## config.mk

```make
export PLATFORM = ihp-sg13g2
export DESIGN_NAME = uart_rx
export DESIGN_NICKNAME = d
export VERILOG_FILES = /design/src/rtl/uart_pkg.sv /design/src/rtl/uart_rx_sync.sv /design/src/rtl/uart_rx.sv
export SDC_FILE = /design/constraint.sdc
export NUM_CORES = 1
export LEC_CHECK = 0
export BUFFER_PORTS_ARGS = -buffer_cell sg13g2_buf_2
export CAP_MARGIN = 20
export CELL_PAD_IN_SITES_DETAIL_PLACEMENT = 1
export CELL_PAD_IN_SITES_GLOBAL_PLACEMENT = 2
export CORE_MARGIN = 18
export CORE_UTILIZATION = 41
export CTS_CLUSTER_SIZE = 6
export DETAILED_ROUTE_END_ITERATION = 6
export PLACE_DENSITY = 0.82
export SKIP_LAST_GASP = 1
export SLEW_MARGIN = 20
export SYNTH_ARGS = -nofsm -noshare
export SYNTH_HDL_FRONTEND = slang
export SYNTH_HIERARCHICAL = 1
export SYNTH_SLANG_ARGS = --single-unit
```

## constraint.sdc

```tcl
create_clock -name clk -period 1.26 [get_ports clk]
set_input_delay 0.063 -clock clk [delete_from_list [all_inputs] [get_ports clk]]
set_output_delay 0.063 -clock clk [all_outputs]
set_load 0.005 [all_outputs]
```

## src/rtl/uart_pkg.sv

```systemverilog
// Shared UART definitions: frame defaults, receiver state encoding and a
// small majority-vote helper used by the receiver's optional filtering.
package uart_pkg;

    localparam int UART_OVERSAMPLE = 16;
    localparam int UART_DATA_BITS  = 8;

    typedef enum logic [2:0] {
        ST_IDLE  = 3'd0,
        ST_START = 3'd1,
        ST_DATA  = 3'd2,
        ST_STOP  = 3'd3,
        ST_BREAK = 3'd4
    } uart_state_e;

    function automatic logic maj3(input logic a, input logic b, input logic c);
        return (a & b) | (a & c) | (b & c);
    endfunction

endpackage

```

## src/rtl/uart_rx_sync.sv

```systemverilog
// Serial-line synchronizer with falling-edge detect on the synchronized value.
// All flops reset to the idle (high) line level so reset never fakes an edge.
module uart_rx_sync #(
    parameter int SYNC_STAGES = 2
) (
    input  logic clk,
    input  logic reset,
    input  logic rxd_i,
    output logic rxd_s_o,
    output logic fall_o
);

    logic [SYNC_STAGES-1:0] sync_q;
    logic                   prev_q;

    always_ff @(posedge clk or negedge reset) begin
        if (!reset) begin
            sync_q <= '1;
            prev_q <= 1'b1;
        end else begin
            sync_q <= {sync_q[SYNC_STAGES-2:0], rxd_i};
            prev_q <= sync_q[SYNC_STAGES-1];
        end
    end

    assign rxd_s_o = sync_q[SYNC_STAGES-1];
    assign fall_o  = prev_q & ~sync_q[SYNC_STAGES-1];

endmodule

```

## src/rtl/uart_rx.sv

```systemverilog
// 16x-oversampling 8N1 UART receiver with framing-error detect.
// Define UART_RX_MAJORITY_EN to decide each bit by a 3-sample majority vote.
//
// state    | meaning
// ---------+-------------------------------------------------------------
// ST_IDLE  | line idle, waiting for a falling edge
// ST_START | counting to mid start bit, rejecting glitches
// ST_DATA  | sampling DATA_BITS bits LSB-first at mid-bit
// ST_STOP  | sampling the stop bit; good -> o_valid, low -> o_frame_err
// ST_BREAK | line held low after a framing error, waiting for it to rise
module uart_rx
    import uart_pkg::*;
#(
    parameter int OVERSAMPLE  = UART_OVERSAMPLE,
    parameter int DATA_BITS   = UART_DATA_BITS,
    parameter int SYNC_STAGES = 2
) (
    input  logic                 clk,
    input  logic                 reset,
    input  logic                 i_clk_rx,
    input  logic                 i_rxd,
    output logic [DATA_BITS-1:0] o_data,
    output logic                 o_valid,
    output logic                 o_frame_err,
    output logic                 o_busy
);

    localparam int CW = $clog2(OVERSAMPLE);
    localparam int BW = $clog2(DATA_BITS);
    localparam logic [CW-1:0] CNT_MID  = CW'(OVERSAMPLE / 2 - 1);
    localparam logic [CW-1:0] CNT_LAST = CW'(OVERSAMPLE - 1);
    localparam logic [BW-1:0] BIT_LAST = BW'(DATA_BITS - 1);

    logic rxd_s;
    logic fall;
    logic bit_s;

    uart_state_e          state_q;
    logic [CW-1:0]        cnt_q;
    logic [BW-1:0]        bit_idx_q;
    logic [DATA_BITS-1:0] shift_q;
    logic [DATA_BITS-1:0] data_q;
    logic                 valid_q;
    logic                 ferr_q;
    logic                 busy_q;

    uart_rx_sync #(
        .SYNC_STAGES(SYNC_STAGES)
    ) u_sync (
        .clk    (clk),
        .reset  (reset),
        .rxd_i  (i_rxd),
        .rxd_s_o(rxd_s),
        .fall_o (fall)
    );

`ifdef UART_RX_MAJORITY_EN
    // The two ticks before each decision tick land in the same state, so a
    // free-running history of ticked samples gives the D-2 and D-1 votes.
    logic [1:0] hist_q;

    always_ff @(posedge clk or negedge reset) begin
        if (!reset) begin
            hist_q <= 2'b11;
        end else if (i_clk_rx) begin
            hist_q <= {hist_q[0], rxd_s};
        end
    end

    assign bit_s = maj3(hist_q[1], hist_q[0], rxd_s);
`else
    assign bit_s = rxd_s;
`endif

    always_ff @(posedge clk or negedge reset) begin
        if (!reset) begin
            state_q   <= ST_IDLE;
            cnt_q     <= '0;
            bit_idx_q <= '0;
            shift_q   <= '0;
            data_q    <= '0;
            valid_q   <= 1'b0;
            ferr_q    <= 1'b0;
            busy_q    <= 1'b0;
        end else begin
            valid_q <= 1'b0;
            ferr_q  <= 1'b0;
            busy_q  <= (state_q != ST_IDLE);
            case (state_q)
                ST_IDLE: begin
                    cnt_q <= '0;
                    if (fall) begin
                        state_q <= ST_START;
                    end
                end
                ST_START: begin
                    if (i_clk_rx) begin
                        if (cnt_q == CNT_MID) begin
                            cnt_q     <= '0;
                            bit_idx_q <= '0;
                            state_q   <= bit_s ? ST_IDLE : ST_DATA;
                        end else begin
                            cnt_q <= cnt_q + 1'b1;
                        end
                    end
                end
                ST_DATA: begin
                    if (i_clk_rx) begin
                        cnt_q <= cnt_q + 1'b1;
                        if (cnt_q == CNT_LAST) begin
                            shift_q   <= {bit_s, shift_q[DATA_BITS-1:1]};
                            bit_idx_q <= bit_idx_q + 1'b1;
                            if (bit_idx_q == BIT_LAST) begin
                                state_q <= ST_STOP;
                            end
                        end
                    end
                end
                ST_STOP: begin
                    if (i_clk_rx) begin
                        cnt_q <= cnt_q + 1'b1;
                        if (cnt_q == CNT_LAST) begin
                            if (bit_s) begin
                                data_q  <= shift_q;
                                valid_q <= 1'b1;
                                state_q <= ST_IDLE;
                            end else begin
                                ferr_q  <= 1'b1;
                                state_q <= ST_BREAK;
                            end
                        end
                    end
                end
                ST_BREAK: begin
                    cnt_q <= '0;
                    if (rxd_s) begin
                        state_q <= ST_IDLE;
                    end
                end
                default: begin
                    state_q <= ST_IDLE;
                    cnt_q   <= '0;
                end
            endcase
        end
    end

    assign o_data      = data_q;
    assign o_valid     = valid_q;
    assign o_frame_err = ferr_q;
    assign o_busy      = busy_q;

endmodule

```

==> results of run 1 <==
[state kept, by name, indices dropped and copies added (netlist names), 2 cells and up]
| signal | flops |
|---|---|
| state_q | 3 |
| cnt_q | 4 |
| shift_q | 8 |
| o_data | 8 |
| u_sync/sync_q | 2 |
| bit_idx_q | 3 |
[worst max-delay path by stage]
stage / depth (start not counted) / end / slack (ps) / from
2_1_floorplan: 4 / shift_q[7] / 130 / state_q[1]
3_5_place_dp: 5 / o_data[3] / 70 / cnt_q[0]
3_3_place_gp: 5 / o_data[0] / 90 / cnt_q[0]
6_report: 5 / shift_q[7] / 110 / state_q[2]
4_1_cts: 5 / o_data[1] / 50 / cnt_q[0]
5_1_grt: 5 / o_data[2] / 10 / cnt_q[0]
[final cells by class]
| type | count | area share (%) |
|---|---|---|
| inverters | 7 | 1.36 |
| clock buffers | 9 | 4.65 |
| flip-flops and latches | 32 | 55.8 |
| multi-input cells | 69 | 29.7 |
| repair buffers | 28 | 8.52 |
[synthesized netlist by cell type]
library cell,instances
nor2_1,7
mux2_2,1
a21oi_1,6
nand4_1,3
nor3_1,5
nand2b_1,4
xor2_1,2
buf_1,2
nand3_1,2
nand2_1,6
a22oi_1,1
nor2b_1,2
nor3_2,1
mux2_1,18
nor4_1,1
a21o_1,2
dfrbpq_1,32
or2_1,1
nand3b_1,2
and4_1,1
nor2b_2,1
o21ai_1,2
xnor2_1,1
inv_1,7
buf_4,1
[report_power, final]
group | internal (uW) | switching [uW] | total, uW
clock network | 260 | 226 | 487
registers | 1520 | 54.5 | 1580
logic | 117 | 144 | 261
total | 1900 | 425 | 2320
[metal layers]
layer	vias to the layer above	track usage (%)	wire length, um
Metal2	416	12.0	2090
Metal5	-	0	0
Metal4	0	0	121
Metal3	22	7.65	1700
Metal1	477	-	-
[kinds of logic (layout without fill, tap and decap cells)]
group           count (synthesis)  count (layout)  share of synthesized area [%]
buf+inv                        10              44                           2.72
flops                          32              32                           63.5
compound gates                 11              11                           4.41
mux                            19              19                           14.0
xor+xnor                        3               3                           1.76
simple gates                   36              36                           13.5
[worst max-delay path, cell delays in order, from the launching register on]
cell and delay (ps):
dfrbpq_1 210, nor2b_1 170, nand2b_1 180, nor3_2 110
buf_2 170, mux2_1 190
[what timing repair did]
item	in CTS	in global routing
endpoints found under the setup margin	0	8
setup buffers	0	1
hold buffers	1	0
hold endpoints to repair	1	0
gates resized for setup	0	1
[per-stage QoR]
| stage | hold WS (ps) | total power (uW) | std cells | instance area (um^2) | worst slack, ps |
|---|---|---|---|---|---|
| floorplan | 114 | 1750 | 111 | 2470 | 132 |
| global placement | 173 | 1830 | 134 | 2650 | 91.8 |
| detailed placement | 175 | 1850 | 134 | 2650 | 66.8 |
| CTS | 56.8 | 2340 | 144 | 2800 | 51.6 |
| global route | 57.8 | 2430 | 145 | 2810 | 10.8 |
| finish | 65.7 | 2320 | 145 | 2810 | 107 |
==> results.toml, run 1 <==
[global_routing]
grt-ovfl-total = 0
grt_usage_pct = 4.79
grt_pass1_vias = 970
antenna_found_initial = 0
grt_max_degree = 9
grt_pass1_wl_um = 6410

[routing]
drc = 0
drt_iter0_markers = 34
ant_nets = 0
avgRoutedWirePerCell_um = 27.0
drt_pass1_iterations = 4
wirelength_um = 3920
vias = 915
vias_per_cell = 6.31

[timing]
finalMaxSlewViolations = 0
final.setup.tns_ps = 0
clock_skew_ps = 2.50
tightest_slew_ps = 306
finalCritPeriodShare_pct = 91.5
rsz0062_at_grt = "false"
setup_viol = 0
drv_fanout = 0
relSlewSlack_pct = 87.8
fmax_mhz = 867
finalHoldViolCount = 0
period_minus_slack_ps = 1150

[final_layout]
layout-drive-gt1-share_pct = 19.3
fin_util_pct = 48.1
area_growth_pct = 13.9
final_cell_mix = "dfrbpq_1 (32), mux2_1 (18), buf_2 (15), buf_1 (12), buf_4 (9)"
final_common_cell = "dfrbpq_1"
seq_area_um2 = 1570
final_nets = 151
antenna_cells = 0
nFillCells = 375
multi_input_area_um2 = 835

[cts]
insertion_delay_ps = 220
clockRootBuffer = "buf_4"
htree_levels = 3
numCtsBuffers = 9
cts_sinks = 32
clockBufferDepth = 2
clk_pin_slew_ps = 40
cts_tree = "done"

[floorplan]
tap_cells = 0
core_area_um2 = 5840
dieArea_um2 = 12900
die_w_um = 114
io_pins = 15
start_util_pct = 42.2
rows = 20
chipHeight_um = 114

[synthesis]
ys_types = 25
synth_area_per_cell_um2 = 22.2
synth.yosys.seq_area_share_pct = 63.5
yosysWarnings = 4
synth_top_area_share_pct = 63.5
synth_top_cell_by_area = "dfrbpq_1"
synth_seq_cells = 32
syn_nets = 115
syn-cell-area_um2 = 2470
synthCells = 111
synthTopCellsByArea = "dfrbpq_1 (64%), mux2_1 (13%), a21oi_1 (2.2%)"

[setup_path]
rrSetupSlack_ps = 110
end_kind = "flip-flop"
cp.arrival_ps = 1250
rr_startpoint = "state_q[2]"
critPathMaxFanout = 8
worstRegToRegCells = 5
critPathLaunchType = "flip-flop"
criticalPathCategory = "reg -> reg"
r2r_end = "shift_q[7]"
required_ps = 1360

[power_and_ir_drop]
power.density_nw_per_um2 = 827
ir_drop_mv = 5.27
leakage_uw = 0.191

[run_status]
status = "complete, no violations"

[worst_hold_path]
holdCritPathClass = "in -> async"

[placed_design]
io_buffers = 14
gp_congestion = 0.457
hpwl_um = 2970

[run]
cap_violations = 0
(Power assumes the default switching activity.)
==> run 2, diff against run 1 <==
Settings changed: SYNTH_HIERARCHICAL 1 to default.
==> run 2 against run 1 <==
Against the previous run: synthesized area grew 2.4%; highest routed layer unchanged; fmax shrank 2.1%; non-clock buffer count grew 1; critical path depth is the same; clock power shrank 2%; clock skew grew 1.7 ps; global-route usage shrank 0.13 points; critical path type unchanged; power shrank 2.9%; sequential power is essentially flat; worst setup slack lost 24 ps; flip-flop and latch count is the same; core utilization shrank 0.22 points.
==> results.toml, run 2 <==
[run]
cap_violations = 0

[timing]
hold-worst-slack_ps = 84.2
final.setup.tns_ps = 0
period_minus_slack_ps = 1180
rsz0062_at_grt = "false"
fmax_mhz = 849
drv_fanout = 0
relSlewSlack_pct = 88.8
tightest_slew_ps = 282
finalMaxSlewViolations = 0
clock_skew_ps = 4.20
finalHoldViolCount = 0
setup_ws_ps = 82.8
finalCritPeriodShare_pct = 93.4
setup_viol = 0

[global_routing]
grt-ovfl-total = 0
antenna_found_initial = 0
grt_pass1_vias = 1038
grt_usage_pct = 4.66
grt_pass1_wl_um = 6520
grt_max_degree = 9

[routing]
drt_pass1_iterations = 4
drc = 0
vias_per_cell = 6.31
wirelength_um = 3880
vias = 934
avgRoutedWirePerCell_um = 26.2
drt_iter0_markers = 60
ant_nets = 0

[synthesis]
synth_seq_cells = 32
syn-cell-area_um2 = 2530
ys_types = 24
yosysWarnings = 1
synth.most_common_cell = "dfrbpq_1"
ys.flop_type = "dfrbpq_1"
synthTopCellsByArea = "dfrbpq_1 (62%), mux2_1 (14%), nor2_1 (2.9%)"
synthCells = 115
synth_top_area_share_pct = 62.0
synth.yosys.seq_area_share_pct = 62.0
synth_top_cell_by_area = "dfrbpq_1"
syn_nets = 119
synth_area_per_cell_um2 = 22.0
synth_commonest_cells = "dfrbpq_1 (32), mux2_1 (19), nor2_1 (10)"

[floorplan]
rows = 20
core_area_um2 = 5910
die_w_um = 115
tap_cells = 0
dieArea_um2 = 13100
start_util_pct = 42.7
io_pins = 15
chipHeight_um = 115

[final_layout]
layout-drive-gt1-share_pct = 16.2
final_nets = 154
final_cell_mix = "dfrbpq_1 (32), mux2_1 (19), buf_2 (14), buf_1 (14), nor2_1 (10)"
multi_input_area_um2 = 862
fin_area_um2 = 2830
fin_util_pct = 47.9
antenna_cells = 0
seq_area_um2 = 1570
final_common_cell = "dfrbpq_1"
nFillCells = 382
area_growth_pct = 12.1

[power_and_ir_drop]
ir_drop_mv = 8.50
power.density_nw_per_um2 = 797
leakage_uw = 0.194

[run_status]
status = "complete, no violations"

[setup_path]
end_kind = "flip-flop"
critPathMaxFanout = 6
crit_family = "simple AND/OR/NAND/NOR gates"
crit_chain = "and4_1 -> nand4_1 -> nor2_2 -> buf_1 -> mux2_1"
rrSetupSlack_ps = 80
cp_slowest_cell = "dfrbpq_1"
critPathLaunchType = "flip-flop"
required_ps = 1360
timing.critical_path.buf_inv = 1
cp.arrival_ps = 1270
cp_slowest_stage_delay_ps = 250
criticalPathCategory = "reg -> reg"

[worst_hold_path]
holdCritPathClass = "in -> async"

[cts]
cts_sinks = 32
clockRootBuffer = "buf_4"
postCtsSetupBuffers = 0
htree_levels = 3
insertion_delay_ps = 210
cts_tree = "done"
numCtsBuffers = 9
clk_pin_slew_ps = 40
post_cts_resize_count = 0
clockBufferDepth = 2

[placed_design]
placed_area_um2 = 2690
place_ws_ps = 87.0
gp_congestion = 0.454
io_buffers = 14
hpwl_um = 2950
==> run 2: final cells by class <==
type                            instances  share of cell area, %
Sequential cell                        32                   55.3
Multi-Input combinational cell         73                   30.4
Timing Repair Buffer                   29                   8.65
Clock buffer                            9                   4.61
Inverter                                5                  0.961
==> run 2: report_power, final <==
part	internal (uW)	switching, uW
combinational	102	127
sequential	1480	68.0
clock	260	218
total	1840	413
==> run 2: logic make-up after synthesis <==
family          after synthesis  share of synthesized area [%]
simple gates                 43                           15.5
flops                        32                           62.0
mux                          19                           13.6
compound gates                7                           2.65
xor+xnor                      4                           2.30
buf+inv                      10                           3.88
==> run 2: what timing repair did <==
item                                    4_1_cts  5_1_grt
endpoints found under the setup margin        0        0
hold endpoints to repair                      1        0
hold buffers                                  1        0
==> run 2: path summary, 6_finish.rpt <==
check                                 start                to  cells past startpoint
max reg2reg                        cnt_q[0]         o_data[7]                      5
max                                cnt_q[0]         o_data[7]                      5
max in group asynchronous             reset        shift_q[0]                      2
min in group clk                   i_clk_rx          cnt_q[0]                      3
min reg2reg                u_sync.sync_q[0]  u_sync.sync_q[1]                      0
min                                   reset         o_data[3]                      1
==> run 2: per-stage QoR <==
step	total power, uW	cells
after floorplan	1720	115
final	2260	148
after global placement	1770	138
after CTS	2270	148
after global routing	2350	148
after detailed placement	1790	138
==> run 2: routing by layer <==
metal / wire, um / vias to the layer above / GRT usage (%)
Metal4: 73 / 0 / 0.295
Metal5: 0 / - / 0
Metal3: 1730 / 10 / 7.31
Metal2: 2080 / 433 / 11.6
Metal1: - / 491 / -
==> run 3, diff against run 2 <==
==> constraint.sdc (replaced) <==
create_clock -name clk -period 1.26 [get_ports clk]
set_input_delay 0.252 -clock clk [delete_from_list [all_inputs] [get_ports clk]]
set_output_delay 0.252 -clock clk [all_outputs]
set_load 0.005 [all_outputs]
==> run 3 against run 2 <==
Against the previous run: register-to-register slack about the same; clock power increased by 3%; worst setup slack improved by 13 ps; flip-flop and latch count unchanged; final cell count increased by 2.7%; critical endpoint is now shift_q[6]; first-iteration DRC count decreased by 30%; count of clock-buffer cells in the layout unchanged; combinational power increased by 7%; hold slack improved by 57 ps; power increased by 1.2%; global-route usage increased by 0.32 points; fmax increased by 1.1%.
==> results.toml, run 3 (synthesis results as in run 2) <==
[run_status]
status = "complete, no violations"

[floorplan]
tap_cells = 0
io_pins = 15
die_w_um = 115
core_area_um2 = 5910
start_util_pct = 42.7
rows = 20
chipHeight_um = 115
dieArea_um2 = 13100

[routing]
drt_iter0_markers = 42
wirelength_um = 4140
vias = 968
drt_pass1_iterations = 4
wl_metal3_um = 1780
vias_per_cell = 6.37
wl_metal2_um = 2300
avgRoutedWirePerCell_um = 27.3
ant_nets = 0
wl_metal4_um = 64
drc = 0

[final_layout]
final_nets = 158
final_common_cell = "dfrbpq_1"
antenna_cells = 0
nFillCells = 390
final_cell_mix = "dfrbpq_1 (32), mux2_1 (19), buf_1 (17), buf_2 (15), nor2_1 (10)"
seq_area_um2 = 1570
multi_input_area_um2 = 862
area_growth_pct = 13.6
layout-drive-gt1-share_pct = 17.1
fin_util_pct = 48.5

[timing]
finalHoldViolCount = 0
final.setup.tns_ps = 0
setup_viol = 0
finalCritPeriodShare_pct = 92.4
rsz0062_at_grt = "false"
clock_skew_ps = 6.38
finalMaxSlewViolations = 0
tightest_slew_ps = 292
relSlewSlack_pct = 88.3
drv_fanout = 0
fmax_mhz = 859
period_minus_slack_ps = 1160

[setup_path]
rrSetupSlack_ps = 100
r2r_end = "shift_q[6]"
critPathLaunchType = "flip-flop"
worstRegToRegCells = 5
end_kind = "flip-flop"
criticalPathCategory = "reg -> reg"
required_ps = 1360
critPathMaxFanout = 8
cp.arrival_ps = 1270
rr_startpoint = "cnt_q[2]"

[placed_design]
hpwl_um = 3110
gp_congestion = 0.455
io_buffers = 14

[worst_hold_path]
min-delay-start = "i_rxd"
holdCritPathClass = "in -> reg"
hold_path_depth = 2
hold-path-endpoint = "u_sync.sync_q[0]"

[cts]
cts_sinks = 32
clk_pin_slew_ps = 40
postCtsSetupBuffers = 0
cts_hold_buf = 0
post_cts_resize_count = 0
cts_tree = "done"
insertion_delay_ps = 220
htree_levels = 3
clockRootBuffer = "buf_4"
clockBufferDepth = 2
numCtsBuffers = 9

[global_routing]
grt_pass1_wl_um = 6830
grt_max_degree = 9
grt_pass1_vias = 1074
grt_usage_pct = 4.98
grt-ovfl-total = 0
antenna_found_initial = 0

[power_and_ir_drop]
power.density_nw_per_um2 = 796
ir_drop_mv = 3.32
leakage_uw = 0.190

[run]
cap_violations = 0
[run 3: changes by cell type in the layout (fill, tap and decap cells not counted)]
cell	previous run	this run
dlygate4sd3_1	1	0
buf_2	14	15
buf_1	14	17
buf_8	0	1
[run 3: cell type report]
type / instances / area share [%]
multi-input combinational: 73 / 30.0
timing repair buffer: 33 / 9.86
inverter: 5 / 0.948
sequential: 32 / 54.6
clock buffer: 9 / 4.55
[run 3: power breakdown]
part,total [uW],switching (uW),internal [uW]
combinational,246,140,106
sequential,1550,63.9,1480
clock,494,233,260
[run 3: layer usage]
metal | vias to the layer above | global-route usage [%] | share of wire, %
Metal1 | 497 | - | -
Metal2 | 465 | 13.1 | 56
Metal3 | 6 | 7.40 | 43
Metal4 | 0 | 0.110 | 1.5
Metal5 | - | 0 | 0
[run 3: how the worst max path moves through the flow]
| stage | start | endpoint | slack (ps) | cells after the start |
|---|---|---|---|---|
| floorplan | i_clk_rx | o_data[1] | 200 | 5 |
| global placement | i_clk_rx | o_data[2] | 60 | 6 |
| detailed placement | i_clk_rx | o_data[0] | 30 | 6 |
| CTS | cnt_q[2] | o_data[0] | 110 | 5 |
| global route | cnt_q[2] | o_data[0] | 10 | 5 |
| finish | cnt_q[2] | shift_q[6] | 100 | 5 |
[run 3: metrics by stage]
| stage | instances | hold WS [ps] | total power, uW | worst slack [ps] | area, um^2 |
|---|---|---|---|---|---|
| after floorplan | 115 | 184 | 1720 | 203 | 2530 |
| final | 152 | 141 | 2290 | 95.6 | 2870 |
| after detailed placement | 143 | 188 | 1810 | 30.7 | 2740 |
| after CTS | 152 | 136 | 2300 | 110 | 2870 |
| after global routing | 152 | 123 | 2380 | 12.4 | 2870 |
| after global placement | 143 | 186 | 1780 | 55.8 | 2740 |
[run 3: critical path: stages (launching register included)]
cell and delay, ps:
dfrbpq_1 230, and4_1 200, buf_1 90, nand4_1 170, buf_2 190, mux2_1 150
